`config.mk`:
```
export PLATFORM = ihp-sg13g2
export DESIGN_NAME = dm_dma
export DESIGN_NICKNAME = d
export VERILOG_FILES = /design/src/rtl/dm_dma_pkg.sv /design/src/rtl/dm_dma.sv
export SDC_FILE = /design/constraint.sdc
export NUM_CORES = 1
export LEC_CHECK = 0
export BUFFER_PORTS_ARGS = -buffer_cell sg13g2_buf_4
export CAP_MARGIN = 40
export CORE_ASPECT_RATIO = 0.6
export CORE_MARGIN = 35
export CORE_UTILIZATION = 55
export DETAILED_ROUTE_END_ITERATION = 7
export PLACE_DENSITY_LB_ADDON = 0.05
export RECOVER_POWER = 50
export SKIP_LAST_GASP = 1
export SYNTH_ARGS = -nofsm -noshare
export SYNTH_HDL_FRONTEND = slang
export SYNTH_SLANG_ARGS = --single-unit
export TNS_END_PERCENT = 100
```
`constraint.sdc`:
```
create_clock -name clk -period 2.45 [get_ports clk]
set_clock_uncertainty 0.2 [all_clocks]
set_input_delay 0.49 -clock clk [delete_from_list [all_inputs] [get_ports clk]]
set_output_delay 0.49 -clock clk [all_outputs]
set_load 0.01 [all_outputs]
```
`src/rtl/dm_dma_pkg.sv`:
```
// Shared types and default sizes for the dm_dma word-copy engine.
package dm_dma_pkg;

  localparam int ADDR_W = 13;
  localparam int DATA_W = 32;

  typedef enum logic [1:0] {
    ST_IDLE = 2'd0,
    ST_RD   = 2'd1,
    ST_WR   = 2'd2,
    ST_DONE = 2'd3
  } state_t;

endpackage

```
`src/rtl/dm_dma.sv`:
```
// Word-by-word data-memory copy engine: one read cycle then one write cycle per word.
// Optional build macro DM_DMA_FILL_EN adds a pattern-fill mode that skips the read cycle.
module dm_dma
  import dm_dma_pkg::*;
#(
  parameter int ADDR_W = dm_dma_pkg::ADDR_W,
  parameter int DATA_W = dm_dma_pkg::DATA_W
) (
  input  logic              clk,
  input  logic              rst_n,
  input  logic              start,
  input  logic              abort,
  input  logic [ADDR_W-1:0] src,
  input  logic [ADDR_W-1:0] dst,
  input  logic [ADDR_W:0]   len,
`ifdef DM_DMA_FILL_EN
  input  logic              fill,
  input  logic [DATA_W-1:0] pattern,
`endif
  output logic              busy,
  output logic              done,
  output logic [ADDR_W:0]   words_done,
  output logic [ADDR_W-1:0] addr,
  output logic              re,
  output logic              we,
  output logic [DATA_W-1:0] wrt_data,
  input  logic [DATA_W-1:0] rd_data
);

  state_t              r_state;
  state_t              w_next;
  logic [ADDR_W-1:0]   r_src;
  logic [ADDR_W-1:0]   r_dst;
  logic [ADDR_W:0]     r_rem;
  logic [ADDR_W:0]     r_words_done;
  logic [DATA_W-1:0]   r_buf;
  logic                w_fill_req;
  logic                w_fill_act;
  logic                w_go;
  logic                w_last;

`ifdef DM_DMA_FILL_EN
  logic                r_fill;
  assign w_fill_req = fill;
  assign w_fill_act = r_fill;
`else
  assign w_fill_req = 1'b0;
  assign w_fill_act = 1'b0;
`endif

  // abort outranks start, so a simultaneous pair leaves the engine idle
  assign w_go   = start && !abort;
  assign w_last = (r_rem == {{ADDR_W{1'b0}}, 1'b1});

  always_comb begin
    w_next = r_state;
    case (r_state)
      ST_IDLE: begin
        if (w_go) begin
          if (len == '0)      w_next = ST_DONE;
          else if (w_fill_req) w_next = ST_WR;
          else                 w_next = ST_RD;
        end
      end
      ST_RD:   w_next = abort ? ST_IDLE : ST_WR;
      ST_WR: begin
        if (abort)           w_next = ST_IDLE;
        else if (w_last)     w_next = ST_DONE;
        else if (w_fill_act) w_next = ST_WR;
        else                 w_next = ST_RD;
      end
      ST_DONE: w_next = ST_IDLE;
      default: w_next = ST_IDLE;
    endcase
  end

  always_ff @(posedge clk) begin
    if (!rst_n) begin
      r_state      <= ST_IDLE;
      r_src        <= '0;
      r_dst        <= '0;
      r_rem        <= '0;
      r_words_done <= '0;
      r_buf        <= '0;
`ifdef DM_DMA_FILL_EN
      r_fill       <= 1'b0;
`endif
    end else begin
      r_state <= w_next;
      case (r_state)
        ST_IDLE: begin
          if (w_go) begin
            r_src        <= src;
            r_dst        <= dst;
            r_rem        <= len;
            r_words_done <= '0;
`ifdef DM_DMA_FILL_EN
            r_fill       <= fill;
            if (fill) r_buf <= pattern;
`endif
          end
        end
        // memory drives rd_data on the negedge inside RD, so it is stable here
        ST_RD: begin
          if (!abort) r_buf <= rd_data;
        end
        ST_WR: begin
          if (!abort) begin
            r_src        <= r_src + ADDR_W'(1);
            r_dst        <= r_dst + ADDR_W'(1);
            r_rem        <= r_rem - (ADDR_W+1)'(1);
            r_words_done <= r_words_done + (ADDR_W+1)'(1);
          end
        end
        default: ;
      endcase
    end
  end

  assign busy       = (r_state != ST_IDLE);
  assign done       = (r_state == ST_DONE);
  assign re         = (r_state == ST_RD);
  assign we         = (r_state == ST_WR);
  assign addr       = re ? r_src : (we ? r_dst : '0);
  assign wrt_data   = r_buf;
  assign words_done = r_words_done;

endmodule

```
`ihp-sg13g2_excerpts/config.mk`:
```
# Some lines of ihp-sg13g2/config.mk
# The design's config.mk overrides what is set with ?=.
export DONT_USE_CELLS += \
sg13g2_lgcp_1 \
sg13g2_sighold \
sg13g2_slgcp_1 \
sg13g2_dfrbp_2
export CORE_MARGIN ?= 17.5
export PLACE_DENSITY ?= 0.65
export MIN_ROUTING_LAYER    ?= Metal2
export MAX_ROUTING_LAYER    ?= Metal5
```
`ihp-sg13g2_excerpts/tech.lef`:
```
# Some lines of ihp-sg13g2/lef/sg13g2_tech.lef
LAYER Metal2
  TYPE ROUTING ;
  DIRECTION VERTICAL ;
  PITCH 0.48 ;
  WIDTH 0.20 ;
END Metal2
LAYER Metal3
  TYPE ROUTING ;
  DIRECTION HORIZONTAL ;
  PITCH 0.42 ;
  WIDTH 0.20 ;
END Metal3
LAYER Metal4
  TYPE ROUTING ;
  DIRECTION VERTICAL ;
  PITCH 0.48 ;
  WIDTH 0.20 ;
END Metal4
LAYER Metal5
  TYPE ROUTING ;
  DIRECTION HORIZONTAL ;
  PITCH 0.42 ;
  WIDTH 0.20 ;
END Metal5
# Some lines of ihp-sg13g2/lef/sg13g2_stdcell.lef
SITE CoreSite
  CLASS CORE ;
  SIZE 0.48 BY 3.78 ;
END CoreSite
```
`ihp-sg13g2_excerpts/setRC.tcl`:
```
# Some lines of ihp-sg13g2/setRC.tcl
# kohm/um and pF/um, for estimates until the routed wires are extracted.
set_layer_rc -layer Metal2 -resistance 2.53519E-03 -capacitance 1.69121E-04
set_layer_rc -layer Metal3 -resistance 1.54329E-03 -capacitance 1.82832E-04
set_layer_rc -layer Metal4 -resistance 6.31424E-04 -capacitance 1.66454E-04
set_layer_rc -layer Metal5 -resistance 6.84051E-04 -capacitance 8.57431E-05
set_wire_rc -signal -resistance 2.07259E-03 -capacitance 1.73072E-04
set_wire_rc -clock -resistance 2.48603E-03 -capacitance 1.44812E-04
```
`ihp-sg13g2_excerpts/cells.lib`:
```
/* An excerpt, not the whole library; the values are those that the flow read. It holds, for a
   selection of cell families, the type with the most instances after synthesis (run 1). Some cells
   of the worst setup path after synthesis (run 1) are included. Some of that path's arcs have their
   delay table, with only the index points near the path's slews and loads. Of an arc's conditions,
   only those that set its delay on the path are kept. The other tables are samples, cut to their
   first index points. Other cells, attributes and tables are omitted. */
/* ihp-sg13g2/lib/sg13g2_stdcell_typ_1p20V_25C.lib */
library (sg13g2_stdcell_typ_1p20V_25C) {
  delay_model : table_lookup;
  capacitive_load_unit (1,pf);
  leakage_power_unit : "1pW";
  time_unit : "1ns";
  voltage_unit : "1V";
  nom_temperature : 25;
  nom_voltage : 1.2;
  operating_conditions (sg13g2_stdcell_typ_1p20V_25C) {
    process : 1;
    temperature : 25;
    voltage : 1.2;
  }
  power_lut_template (POWER_7x7ds1) {
    variable_1 : input_transition_time;
    variable_2 : total_output_net_capacitance;
  }
  lu_table_template (TIMING_DELAY_7x7ds1) {
    variable_1 : input_net_transition;
    variable_2 : total_output_net_capacitance;
  }
  power_lut_template (passive_POWER_7x1ds1) {
    variable_1 : input_transition_time;
  }
  cell (sg13g2_a21oi_1) {
    area : 9.072;
    cell_leakage_power : 114.477;
    pin (Y) {
      direction : "output";
      function : "!((A1*A2)+B1)";
      internal_power () {
        related_pin : "B1";
        rise_power (POWER_7x7ds1) {
          index_1 ("0.0186, 0.0966");
          index_2 ("0.001, 0.0234");
          values ( \
            "0.00220478, 0.00264468", \
            "0.00214634, 0.00240001" \
          );
        }
      }
    }
    pin (A1) {
      direction : "input";
      capacitance : 0.00301392;
      rise_capacitance : 0.00298592;
      fall_capacitance : 0.00304192;
    }
    pin (A2) {
      direction : "input";
      capacitance : 0.00304949;
      rise_capacitance : 0.00309582;
      fall_capacitance : 0.00300316;
    }
    pin (B1) {
      direction : "input";
      capacitance : 0.00287829;
      rise_capacitance : 0.0029488;
      fall_capacitance : 0.00280779;
    }
  }
  cell (sg13g2_a22oi_1) {
    area : 10.8486;
    pin (Y) {
      direction : "output";
      function : "!((A1*A2)+(B1*B2))";
      timing () {
        related_pin : "B1";
        timing_sense : negative_unate;
        timing_type : combinational;
        when : "(A1 * !A2)";
        cell_fall (TIMING_DELAY_7x7ds1) {
          index_1 ("0.0186, 0.0966");
          index_2 ("0.001, 0.0234");
          values ( \
            "0.0392895, 0.132523", \
            "0.0650739, 0.169775" \
          );
        }
      }
    }
    pin (A1) {
      direction : "input";
      capacitance : 0.00310361;
      rise_capacitance : 0.00308057;
      fall_capacitance : 0.00312665;
    }
    pin (A2) {
      direction : "input";
      capacitance : 0.00309569;
      rise_capacitance : 0.00314706;
      fall_capacitance : 0.00304433;
    }
    pin (B1) {
      direction : "input";
      capacitance : 0.00303787;
      rise_capacitance : 0.00317505;
      fall_capacitance : 0.0029007;
    }
    pin (B2) {
      direction : "input";
      capacitance : 0.00301539;
      rise_capacitance : 0.00307879;
      fall_capacitance : 0.002952;
    }
  }
  cell (sg13g2_buf_2) {
    area : 9.072;
    pin (X) {
      direction : "output";
      function : "A";
      timing () {
        related_pin : "A";
        timing_sense : positive_unate;
        timing_type : combinational;
        cell_rise (TIMING_DELAY_7x7ds1) {
          index_1 ("0.0186, 0.0966");
          index_2 ("0.001, 0.0468, 0.078");
          values ( \
            "0.0560683, 0.126202, 0.169967", \
            "0.0935084, 0.164723, 0.20844" \
          );
        }
      }
    }
    pin (A) {
      direction : "input";
      capacitance : 0.00261926;
      rise_capacitance : 0.002663;
      fall_capacitance : 0.00257552;
    }
  }
  cell (sg13g2_buf_4) {
    area : 14.5152;
    pin (X) {
      direction : "output";
      function : "A";
      timing () {
        related_pin : "A";
        timing_sense : positive_unate;
        timing_type : combinational;
        cell_fall (TIMING_DELAY_7x7ds1) {
          index_1 ("0.0186, 0.0966");
          index_2 ("0.001, 0.0936");
          values ( \
            "0.0624446, 0.126646", \
            "0.0998451, 0.165055" \
          );
        }
      }
    }
    pin (A) {
      direction : "input";
      capacitance : 0.00370215;
      rise_capacitance : 0.0038592;
      fall_capacitance : 0.00354511;
    }
  }
  cell (sg13g2_buf_8) {
    area : 23.5872;
    pin (X) {
      direction : "output";
      function : "A";
      timing () {
        related_pin : "A";
        timing_sense : positive_unate;
        timing_type : combinational;
        cell_fall (TIMING_DELAY_7x7ds1) {
          index_1 ("0.0186, 0.0966");
          index_2 ("0.001, 0.1872");
          values ( \
            "0.0630408, 0.128584", \
            "0.100198, 0.166951" \
          );
        }
      }
    }
    pin (A) {
      direction : "input";
      capacitance : 0.00856578;
      rise_capacitance : 0.00870885;
      fall_capacitance : 0.00842272;
    }
  }
  cell (sg13g2_dfrbpq_1) {
    area : 48.9888;
    cell_leakage_power : 510.516;
    pin (Q) {
      direction : "output";
      function : "IQ";
      timing () {
        related_pin : "CLK";
        timing_sense : non_unate;
        timing_type : rising_edge;
        cell_fall (TIMING_DELAY_7x7ds1) {
          index_1 ("0.0186, 0.0966");
          index_2 ("0.001, 0.0234, 0.039");
          values ( \
            "0.154285, 0.209118, 0.243731", \
            "0.191894, 0.246853, 0.281603" \
          );
        }
      }
    }
    pin (CLK) {
      direction : "input";
      capacitance : 0.00276968;
      rise_capacitance : 0.00296935;
      fall_capacitance : 0.00253673;
      internal_power () {
        rise_power (passive_POWER_7x1ds1) {
          index_1 ("0.0186, 0.0966, 0.174");
          values ( \
            "0.0110468, 0.0106605, 0.0106869" \
          );
        }
      }
    }
    pin (D) {
      direction : "input";
      capacitance : 0.00141962;
      rise_capacitance : 0.00140953;
      fall_capacitance : 0.00142972;
    }
    pin (RESET_B) {
      direction : "input";
      capacitance : 0.00508666;
      rise_capacitance : 0.00509659;
      fall_capacitance : 0.00507838;
    }
    ff (IQ,IQN) {
      clear : "RESET_B'";
      clocked_on : "CLK";
      next_state : "D";
    }
  }
  cell (sg13g2_inv_2) {
    area : 7.2576;
    pin (Y) {
      direction : "output";
      function : "!(A)";
      timing () {
        related_pin : "A";
        timing_sense : negative_unate;
        timing_type : combinational;
        cell_rise (TIMING_DELAY_7x7ds1) {
          index_1 ("0.0186, 0.0966");
          index_2 ("0.001, 0.0468");
          values ( \
            "0.0178818, 0.0843021", \
            "0.0336635, 0.126716" \
          );
        }
      }
    }
    pin (A) {
      direction : "input";
      capacitance : 0.00567488;
      rise_capacitance : 0.0057764;
      fall_capacitance : 0.00557335;
    }
  }
  cell (sg13g2_nand2_1) {
    area : 7.2576;
    cell_leakage_power : 81.2456;
    pin (Y) {
      direction : "output";
      function : "!(A*B)";
    }
    pin (A) {
      direction : "input";
      capacitance : 0.00288593;
      rise_capacitance : 0.00292764;
      fall_capacitance : 0.00284422;
    }
    pin (B) {
      direction : "input";
      capacitance : 0.00297812;
      rise_capacitance : 0.00309603;
      fall_capacitance : 0.0028602;
    }
  }
  cell (sg13g2_nand2b_1) {
    area : 9.072;
    pin (Y) {
      direction : "output";
      function : "!(!A_N*B)";
      timing () {
        related_pin : "A_N";
        timing_sense : positive_unate;
        timing_type : combinational;
        cell_fall (TIMING_DELAY_7x7ds1) {
          index_1 ("0.0186, 0.0966");
          index_2 ("0.001, 0.0234");
          values ( \
            "0.0626503, 0.158686", \
            "0.0948581, 0.191487" \
          );
        }
      }
    }
    pin (A_N) {
      direction : "input";
      capacitance : 0.00224218;
      rise_capacitance : 0.0022721;
      fall_capacitance : 0.00221226;
    }
    pin (B) {
      direction : "input";
      capacitance : 0.00302537;
      rise_capacitance : 0.00314371;
      fall_capacitance : 0.00290704;
    }
  }
  cell (sg13g2_o21ai_1) {
    area : 9.072;
    cell_leakage_power : 126.64;
    pin (Y) {
      direction : "output";
      function : "!((A1+A2)*B1)";
    }
    pin (A1) {
      direction : "input";
      capacitance : 0.00337155;
      rise_capacitance : 0.00346418;
      fall_capacitance : 0.00327892;
    }
    pin (A2) {
      direction : "input";
      capacitance : 0.0033406;
      rise_capacitance : 0.00352754;
      fall_capacitance : 0.00315366;
    }
    pin (B1) {
      direction : "input";
      capacitance : 0.00320963;
      rise_capacitance : 0.00329962;
      fall_capacitance : 0.00311964;
    }
  }
}
```
# The excerpt's cells in the synthesized netlist (run 1)
[synth_cells_by_type]
columns = ["lib_cell", "count", "area_um2"]
rows = [
  ["dfrbpq_1", 88, 4311.0],
  ["a21oi_1", 84, 762.0],
  ["nand2_1", 50, 362.9],
  ["o21ai_1", 40, 362.9],
  ["nand2b_1", 38, 344.7],
  ["a22oi_1", 30, 325.5],
  ["buf_2", 23, 208.7],
  ["buf_8", 11, 259.5],
  ["buf_4", 11, 159.7],
  ["inv_2", 3, 21.8],
  ["types not in the excerpt (26)", 257, 2601.8],
  ["total", 635, 9720.4],
]

# Worst setup path after synthesis (run 1), arc by arc
# Ideal clock, no wire load.
[synth_launch]
path_type = "register to output"
launch_clock_arrival_ns = 0.0000
[synth_path_arcs]
columns = ["lib_cell", "pins", "edge_in_out", "in_slew_ns", "output_load_pF", "arc_delay_ns", "out_arrival_ns"]
rows = [
  ["dfrbpq_1", "CLK -> Q", "rise -> fall", 0.0000, 0.0084, 0.1635, 0.1635],
  ["buf_8", "A -> X", "fall -> fall", 0.0358, 0.0249, 0.0797, 0.2432],
  ["nand2b_1", "A_N -> Y", "fall -> fall", 0.0255, 0.0036, 0.0764, 0.3196],
  ["buf_4", "A -> X", "fall -> fall", 0.0365, 0.0300, 0.0912, 0.4108],
  ["inv_2", "A -> Y", "fall -> rise", 0.0380, 0.0151, 0.0442, 0.4550],
  ["buf_2", "A -> X", "rise -> rise", 0.0410, 0.0317, 0.1140, 0.5690],
  ["buf_2", "A -> X", "rise -> rise", 0.0751, 0.0386, 0.1414, 0.7104],
  ["a22oi_1", "B1 -> Y", "rise -> fall", 0.0888, 0.0028, 0.0709, 0.7813],
  ["inv_1", "A -> Y", "fall -> rise", 0.0601, 0.0100, 0.0616, 0.8429],
]
[synth_path_end]
arrival_ns = 0.8429
required_ns = 1.7600
setup_slack_ns = 0.9171

==> results of run 1 <==
==> layout by cell type, fill, tap and decap left out, types with 25 or more instances in the layout <==
master | synthesis | layout
sg13g2_a22oi_1 | 30 | 30
sg13g2_o21ai_1 | 40 | 40
sg13g2_nand2b_1 | 38 | 38
sg13g2_buf_4 | 11 | 92
sg13g2_nor3_1 | 25 | 25
sg13g2_nand2_1 | 50 | 51
sg13g2_tiehi | 1 | 88
sg13g2_a21oi_1 | 84 | 84
sg13g2_buf_1 | 22 | 106
sg13g2_inv_1 | 37 | 46
sg13g2_dfrbpq_1 | 88 | 88
==> critical path, delay by kind of cell, from the launching register on <==
kind,cells,cell delay [ps]
buffers and inverters,4,570
AND/OR/NAND/NOR,1,200
AO/OA/AOI/OAI,1,130
flip-flops,1,240
==> registers in the layout, summed over array words and instances, names as in the netlist <==
signal,flops
r_dst,13
r_state,2
wrt_data,32
r_rem,14
r_src,13
words_done,14
==> cell type report <==
cell class,count,area [sq um]
Clock buffer,17,749
Clock inverter,8,43.5
Fill cell,820,4410
Inverter,40,221
Multi-Input combinational cell,439,4360
Sequential cell,88,4310
Tie cell,88,639
Timing Repair Buffer,199,2110
==> cells by family after synthesis <==
logic type,Yosys count
xor gates and xnor gates,6
other,1
and+or+nand+nor,255
AOI/OAI and AO/OA,169
buffers and inverters,107
muxes,9
DFF,88
==> where the power goes <==
group / switching (uW) / internal, uW
sequential: 32.9 / 2000
combinational: 153 / 124
clock: 458 / 986
==> routing by layer <==
layer,GRT usage,part of all wire,vias up
Metal1,-,-,2707
Metal4,0,0.038,4
Metal2,0.202,0.52,2499
Metal5,0,0.0012,-
Metal3,0.129,0.44,213
==> stage by stage <==
step / hold slack (ps) / util / instances
2_1_floorplan: 99.6 / - / 722
6_report: 101 / 0.738 / 879
5_1_grt: 122 / 0.738 / 879
4_1_cts: 108 / 0.761 / 879
3_5_place_dp: 99.4 / 0.713 / 854
3_3_place_gp: 95.4 / 0.713 / 854
==> final timing paths <==
path            endpoint         from  slack (ps)
max             addr[12]   r_state[1]         330
min          wrt_data[7]  wrt_data[7]         100
max reg2reg     r_rem[5]   r_state[1]         430
min reg2reg  wrt_data[7]  wrt_data[7]         100
==> parameters.txt, run 1 <==
Parameter                              Value

Outcome
  Status    complete, but fails checks
  Violated checks    max-fanout violations

CTS
  Clock latency reported for the late side of the worst-skew pair    300 ps
  Cell at the root of the clock tree    sg13g2_buf_8
  Post-CTS clock slew at the launch and capture registers of the worst setup and hold paths    30 ps
  Total of cells resized after clock tree synthesis    0
  Count of H-tree levels built during CTS    4
  Post-CTS Repair Setup Buffers    0
  Clock tree from TritonCTS    done
  Sinks on the clock net    88
  CTS Hold Bufs    0
  CTS Buf Count    17
  Maximum clock path buffer count    2

Synthesis
  Most instantiated library cell after synthesis    sg13g2_dfrbpq_1
  Mux share of post-synthesis cell area    0.0168
  Area share of the largest cell type after synthesis    0.444
  Count of warnings emitted by yosys    1
  Average cell area after synthesis    15.3 sq um
  Combinational family with the most area after synthesis    simple AND/OR/NAND/NOR gates
  Commonest register cell after synthesis    sg13g2_dfrbpq_1
  Sequential cell area fraction in the yosys report    0.444
  Library cells used by synthesis    36
  Compound-Gate Fraction of Synth Area    0.171
  Post-Syn Instances    635
  Area fraction in and, or, nand and nor cells after synthesis    0.255
  Top cells by area, synth    sg13g2_dfrbpq_1 (44%), sg13g2_a21oi_1 (7.8%), sg13g2_nand2_1 (3.7%)
  Total of flip-flops plus latches after synthesis    88
  XOR/XNOR Fraction of Synth Area    0.00896
  Commonest cells post-synth    sg13g2_dfrbpq_1 (88), sg13g2_a21oi_1 (84), sg13g2_nand2_1 (50)
  Post-synth design cell area    9720 sq um
  Post-synth top area cell    sg13g2_dfrbpq_1

Critical path
  Largest fanout of any net on the critical path    8
  Worst setup path class    reg -> out
  Startpoint kind of the worst setup timing path    register
  Maximum single-stage delay on the critical path    250 ps
  Cell with the largest stage delay on the worst path    sg13g2_buf_1
  Worst EP arrival    1430 ps
  Endpoint class of the critical path    output pin
  Number of cells on the worst reg-to-reg path    8
  Crit-path cells    buf_1 -> nor2b_2 -> buf_1 -> a22oi_1 -> inv_1 -> buf_4
  Required time at the endpoint of the critical path    1760 ps
  CP dominant cell by count    sg13g2_buf_1

Power and ir drop
  Power density over cell area    302 nW/um^2
  Largest voltage drop on the vdd net    0.0127 V
  Cell leakage power    0.346 uW
  Design Power    3750 uW

Timing
  RSZ-0062 raised after global routing    false
  # setup viols final    0
  Final worst-path cycle share    0.864
  Final count of hold timing violations    0
  Fin worst setup slack    333 ps
  Number of max-slew violations in the final report    0
  Pins over their fanout limit    1
  Minimum period implied by the final worst setup slack    2120 ps
  Post-route setup TNS    0 ps
  Worst slew margin relative to its limit    0.831
  Fmax    472 MHz
  Slew at the pin with the worst max-slew slack    424 ps

Route
  Overall routed net length    26.3 mm
  Post-route Metal2 wirelength    13.7 mm
  Routed wl Metal3    11.6 mm
  DR DRC count    0
  Starting DRT DRC Count    297
  Residual antenna-violating net count after detailed routing    0
  Average wire length per cell after detail routing    29.9 microns
  Metal4 Wirelength    1.01 mm
  Detailed-route via count    5,423
  Length of the first detailed-routing pass in iterations    4
  Per-cell via count in the routed design    6.17

GRT
  Total grt overflow    0
  Number of global-route vias before repair    5,432
  Wire length of the first global-routing pass    39.2 mm
  Total global routing track utilization    0.0811
  Number of antenna violations at the first check in global routing    0
  Largest net degree at the start of global routing    17

Placement
  Weighted congestion at the end of routability-driven global placement    0.542
  Placed Instance Area    12,000 sq um
  Setup Slack @ Placement    635 ps
  Hpwl dp    21.6 mm
  Number of buffers inserted by port buffering    138

Layout
  Area growth from synthesis to final layout    27.9%
  Antenna diode count    0
  Proportion of layout cells with a drive suffix above 1    0.135
  Layout Nets    949
  Post-Layout Inst Area    12,400 sq um

Floorplan
  Die area    41,800 sq um
  Cell Rows    26
  TAP cells    0
  Total core area    16,800 sq um
  Die Y-Extent    173 microns
  Top-Level Pins    139
  Initial cell density of the core    0.577
  Die W    242 microns

Worst hold path
  Instance count along the most critical hold path    2
  Hold Path Class    reg -> reg

Job
  Number of max-capacitance violations reported    0
Power figures use the tool's default switching activity.
==> inputs of run 2 (changes only) <==
Settings changed: PLACE_DENSITY set to 0.82, PLACE_DENSITY_LB_ADDON 0.05 to not set.
==> parameters.txt, run 2 (synthesis results as in run 1) <==
Parameter                              Value

Placement
  Number of buffers inserted by port buffering    138 (unchanged)
  Setup Slack @ Placement    500 ps (-135 ps)
  Hpwl dp    21.8 mm (+1.1%)
  Weighted congestion at the end of routability-driven global placement    0.566 (+4.5%)
  Placed Instance Area    12,000 sq um (about the same)

Timing
  Fmax    452 MHz (-4.4%)
  Worst slew margin relative to its limit    0.826 (-0.00509)
  Pins over their fanout limit    1 (unchanged)
  Final worst-path cycle share    0.904 (+0.0397)
  Final count of hold timing violations    0 (unchanged)
  Number of max-slew violations in the final report    0 (unchanged)
  # setup viols final    0 (unchanged)
  RSZ-0062 raised after global routing    false
  Slew at the pin with the worst max-slew slack    437 ps (+12.8 ps)
  Post-route setup TNS    0 ps (unchanged)
  Minimum period implied by the final worst setup slack    2210 ps (+97.3 ps)
  Fin worst setup slack    235 ps (-97.3 ps)

Floorplan
  TAP cells    0 (unchanged)
  Die Y-Extent    173 microns (unchanged)
  Cell Rows    26 (unchanged)
  Die area    41,800 sq um (unchanged)
  Die W    242 microns (unchanged)
  Top-Level Pins    139 (unchanged)
  Initial cell density of the core    0.577 (unchanged)
  Total core area    16,800 sq um (unchanged)

Route
  Residual antenna-violating net count after detailed routing    0 (unchanged)
  DR DRC count    0 (unchanged)
  Metal4 Wirelength    1.21 mm (+20%)
  Average wire length per cell after detail routing    30.3 microns (+1.2%)
  Length of the first detailed-routing pass in iterations    4 (unchanged)
  Overall routed net length    26.6 mm (+1.3%)
  Starting DRT DRC Count    274 (-7.7%)
  Post-route Metal2 wirelength    13.7 mm (+0.29%)
  Detailed-route via count    5,520 (+1.8%)
  Routed wl Metal3    11.6 mm (about the same)
  Per-cell via count in the routed design    6.27 (+1.7%)

GRT
  Number of antenna violations at the first check in global routing    0 (unchanged)
  Metal2 Resource Use GR    0.203 (+0.000905)
  Metal4 Usage GRT    0.000302 (+0.000302)
  Most used routing layer in global routing    Metal2
  Wire length of the first global-routing pass    39.2 mm (-0.13%)
  Total global routing track utilization    0.0816 (+0.000519)
  Largest net degree at the start of global routing    17 (unchanged)
  Number of global-route vias before repair    5,337 (-1.7%)
  Metal3 Resource Use GR    0.130 (+0.000897)
  Total grt overflow    0 (unchanged)

Critical path
  Required time at the endpoint of the critical path    1760 ps (about the same)
  Endpoint class of the critical path    output pin
  Startpoint kind of the worst setup timing path    register
  Largest fanout of any net on the critical path    8 (unchanged)
  Worst EP arrival    1520 ps (+90 ps)
  Worst setup path class    reg -> out

Power and ir drop
  Power density over cell area    302 nW/um^2 (about the same)
  Largest voltage drop on the vdd net    0.0115 V (-10%)
  Cell leakage power    0.347 uW (+0.29%)

CTS
  Maximum clock path buffer count    2 (unchanged)
  Sinks on the clock net    88 (unchanged)
  Post-CTS Repair Setup Buffers    0 (unchanged)
  Total of cells resized after clock tree synthesis    0 (unchanged)
  Clock tree from TritonCTS    done
  CTS Buf Count    17 (unchanged)
  CTS Hold Bufs    0 (unchanged)
  Post-CTS clock slew at the launch and capture registers of the worst setup and hold paths    30 ps (about the same)
  Count of H-tree levels built during CTS    4 (unchanged)
  Cell at the root of the clock tree    sg13g2_buf_8
  Clock latency reported for the late side of the worst-skew pair    300 ps (about the same)

Outcome
  Status    complete, but fails checks
  Violated checks    max-fanout violations

Layout
  Filler Cells Inserted    801 (-2.3%)
  Number of flip-flops under the largest register name    32 (unchanged)
  Post-Layout Inst Area    12,400 sq um (+0.12%)
  Area of the multi-input gates    4380 sq um (+0.50%)
  Area growth from synthesis to final layout    28.1%
  Antenna diode count    0 (unchanged)
  Proportion of layout cells with a drive suffix above 1    0.135 (-0.000154)
  Register area    4310 sq um (unchanged)
  Commonest cells after routing, fill and taps aside    sg13g2_buf_1 (110), sg13g2_buf_4 (90), sg13g2_dfrbpq_1 (88), sg13g2_tiehi (88), sg13g2_a21oi_1 (84)
  Most frequent standard cell in the layout excluding fill and tap cells    sg13g2_buf_1
  Layout Nets    950 (+0.11%)

Worst hold path
  Hold Path Class    reg -> reg

Job
  Number of max-capacitance violations reported    0 (unchanged)
run 2: changes by cell type in the layout (fill, tap and decap cells not counted), sizes merged:
cell  change
buf       +1
run 2: routing by layer:
| layer | part of all wire | vias up |
|---|---|---|
| Metal3 | 0.43 | 252 |
| Metal5 | 0.0043 | - |
| Metal4 | 0.046 | 12 |
| Metal1 | - | 2702 |
| Metal2 | 0.52 | 2554 |
run 2: path summary, 6_finish.rpt:
path / start / end / slack (ps) / depth (start not counted)
min: wrt_data[24] / wrt_data[24] / 100 / 2
max: r_state[1] / addr[10] / 240 / 8
min reg2reg: wrt_data[24] / wrt_data[24] / 100 / 2
max reg2reg: r_state[1] / wrt_data[19] / 450 / 8
run 2: cell type report:
type / count / area share
multi-input cells: 439 / 0.352
inverters: 40 / 0.0179
repair buffers: 200 / 0.169
clock inverters: 8 / 0.00350
clock buffers: 17 / 0.0602
tie cells: 88 / 0.0513
flip-flops and latches: 88 / 0.346
run 2: metrics by stage:
stage | instances | utilization | total power, uW | hold slack [ps]
CTS | 880 | 0.761 | 3770 | 109
finish | 880 | 0.739 | 3760 | 104
global route | 880 | 0.739 | 3850 | 120
detailed placement | 855 | 0.714 | 2320 | 99.6
floorplan | 722 | - | 2200 | 99.6
global placement | 855 | 0.714 | 2310 | 95.3
run 2: power by group:
group / internal [uW] / switching (uW)
Clock: 986 / 463
Combinational: 124 / 151
Sequential: 2000 / 35.1
Total: 3110 / 649
run 2: worst max-delay path, cell delays in order, from the launching register on:
cell,delay (ps)
sg13g2_dfrbpq_1,250
sg13g2_buf_1,230
sg13g2_nand2b_1,130
sg13g2_inv_2,80
sg13g2_buf_1,180
sg13g2_buf_1,140
sg13g2_a22oi_1,70
sg13g2_inv_1,60
sg13g2_buf_4,100
==> inputs of run 3 (changes only) <==
==> constraint.sdc (replaced) <==
create_clock -name clk -period 2.45 [get_ports clk]
set_clock_uncertainty 0.2 [all_clocks]
set_input_delay 0.1225 -clock clk [delete_from_list [all_inputs] [get_ports clk]]
set_output_delay 0.1225 -clock clk [all_outputs]
set_load 0.01 [all_outputs]
==> parameters.txt, run 3 (synthesis results as in run 1) <==
Parameter                              Value

Outcome
  Status    complete, but fails checks
  Violated checks    max-fanout violations

CTS
  Count of H-tree levels built during CTS    4 (unchanged)
  Maximum clock path buffer count    2 (unchanged)
  Clock latency reported for the late side of the worst-skew pair    290 ps (about the same)
  Total of cells resized after clock tree synthesis    0 (unchanged)
  Post-CTS clock slew at the launch and capture registers of the worst setup and hold paths    30 ps (about the same)
  CTS Buf Count    17 (unchanged)
  Sinks on the clock net    88 (unchanged)
  Cell at the root of the clock tree    sg13g2_buf_8
  Clock tree from TritonCTS    done

Critical path
  Crit-path cells    buf_1 -> nor2_1 -> inv_2 -> nor2_1 -> buf_1 -> buf_1 -> a22oi_1 -> a21oi_1
  Maximum single-stage delay on the critical path    340 ps (+90 ps)
  Required time at the endpoint of the critical path    2420 ps (+660 ps)
  Cell with the largest stage delay on the worst path    sg13g2_nor2_1
  Largest fanout of any net on the critical path    8 (unchanged)
  Endpoint class of the critical path    register
  Number of cells on the worst reg-to-reg path    8 (unchanged)
  Worst setup path class    reg -> reg
  Worst EP arrival    2190 ps (+670 ps)
  Startpoint kind of the worst setup timing path    register
  CP dominant cell by count    sg13g2_buf_1

GRT
  Total grt overflow    0 (unchanged)
  Wire length of the first global-routing pass    43.3 mm (+10%)
  Largest net degree at the start of global routing    17 (unchanged)
  Number of antenna violations at the first check in global routing    0 (unchanged)
  Total global routing track utilization    0.0893 (+0.00772)
  Number of global-route vias before repair    5,947 (+11%)

Layout
  Area growth from synthesis to final layout    40.2%
  Number of flip-flops under the largest register name    32 (unchanged)
  Filler Cells Inserted    662 (-17%)
  Layout Nets    1,022 (+7.6%)
  Commonest cells after routing, fill and taps aside    sg13g2_buf_1 (109), sg13g2_dfrbpq_1 (88), sg13g2_tiehi (88)
  Antenna diode count    0 (unchanged)
  Final cell count without fillers    952 (+8.2%)
  Most frequent standard cell in the layout excluding fill and tap cells    sg13g2_buf_1
  Area of the multi-input gates    4370 sq um (about the same)
  Proportion of layout cells with a drive suffix above 1    0.120 (-0.0155)
  Register area    4310 sq um (unchanged)

Route
  Length of the first detailed-routing pass in iterations    4 (unchanged)
  Residual antenna-violating net count after detailed routing    0 (unchanged)
  Detailed-route via count    6,010 (+8.9%)
  Average wire length per cell after detail routing    30.7 microns (+1.3%)
  DR DRC count    0 (unchanged)
  Per-cell via count in the routed design    6.31 (+0.64%)
  Overall routed net length    29.2 mm (+9.6%)
  Starting DRT DRC Count    491 (+79%)

Timing
  RSZ-0062 raised after global routing    false
  Fmax    450 MHz (-0.31%)
  Number of max-slew violations in the final report    0 (unchanged)
  Worst slew margin relative to its limit    0.815 (-0.0111)
  Final count of hold timing violations    0 (unchanged)
  Pins over their fanout limit    1 (unchanged)
  Final worst-path cycle share    0.907 (+0.00277)
  # setup viols final    0 (unchanged)
  Post-route setup TNS    0 ps (unchanged)
  Worst hold margin    43.7 ps (-60.7 ps)
  Slew at the pin with the worst max-slew slack    464 ps (+27.9 ps)
  Minimum period implied by the final worst setup slack    2220 ps (+6.78 ps)

Placement
  Weighted congestion at the end of routability-driven global placement    0.558 (-1.4%)
  Hpwl dp    21.9 mm (+0.36%)
  Number of buffers inserted by port buffering    138 (unchanged)
  Instance count after placement with tap cells included    851 (-0.47%)

Job
  Number of max-capacitance violations reported    0 (unchanged)

Floorplan
  Total core area    16,800 sq um (unchanged)
  Initial cell density of the core    0.577 (unchanged)
  Die area    41,800 sq um (unchanged)
  Die Y-Extent    173 microns (unchanged)
  TAP cells    0 (unchanged)
  Top-Level Pins    139 (unchanged)
  Die W    242 microns (unchanged)
  Cell Rows    26 (unchanged)

Power and ir drop
  Power density over cell area    282 nW/um^2 (-6.6%)
  Largest voltage drop on the vdd net    0.00431 V (-62%)
  Cell leakage power    0.312 uW (-10%)

Worst hold path
  Hold Path Class    in -> reg
  Instance count along the most critical hold path    5 (+3)
[run 3: cell types whose count changed in the layout (fill, tap and decap cells not counted), sizes merged]
| cell | before | now |
|---|---|---|
| dlygate4sd3 | 0 | 76 |
| buf | 217 | 213 |
[run 3: metal layers]
layer	GRT usage	vias to the layer above	wire, microns
Metal1	-	2849	-
Metal2	0.227	2828	15000
Metal3	0.136	318	12200
Metal4	0.00191	15	1850
Metal5	0.000659	-	162
[run 3: path summary, 6_finish.rpt]
path,from,endpoint,slack (ps)
hold reg to reg,wrt_data[8],wrt_data[8],110
hold / removal,len[10],r_state[1],40
setup / recovery,r_state[1],r_dst[1],230
setup reg to reg,r_state[1],r_dst[1],230
[run 3: report_power, final]
| part | switching [uW] | total (uW) | internal [uW] |
|---|---|---|---|
| Combinational | 172 | 360 | 188 |
| Clock | 462 | 1450 | 986 |
| Sequential | 36.6 | 2040 | 2000 |
| Total | 671 | 3840 | 3170 |
[run 3: critical path, delay by kind of cell, from the launching register on]
kind	cells	cell delay, ps
buf+inv	4	810
simple gates	2	620
flops	1	240
compound gates	2	210
[run 3: repair_timing]
action                    CTS  global route
setup buffers               0             0
hold buffers               76             0
hold endpoints to repair   75             0
[run 3: cell type report]
class,count,share of cell area
multi-input cells,439,0.321
flip-flops and latches,88,0.316
repair buffers,272,0.242
clock buffers,17,0.0550
tie cells,88,0.0468
inverters,40,0.0162
clock inverters,8,0.00319
[run 3: through the flow]
step	setup WS (ps)	power, uW	util	cell area [sq um]
6_report	229	3840	0.810	13600
5_1_grt	136	3930	0.810	13600
4_1_cts	361	3850	0.833	14000
3_5_place_dp	605	2320	0.712	12000
3_3_place_gp	724	2320	0.712	12000
2_1_floorplan	1200	2200	-	10400
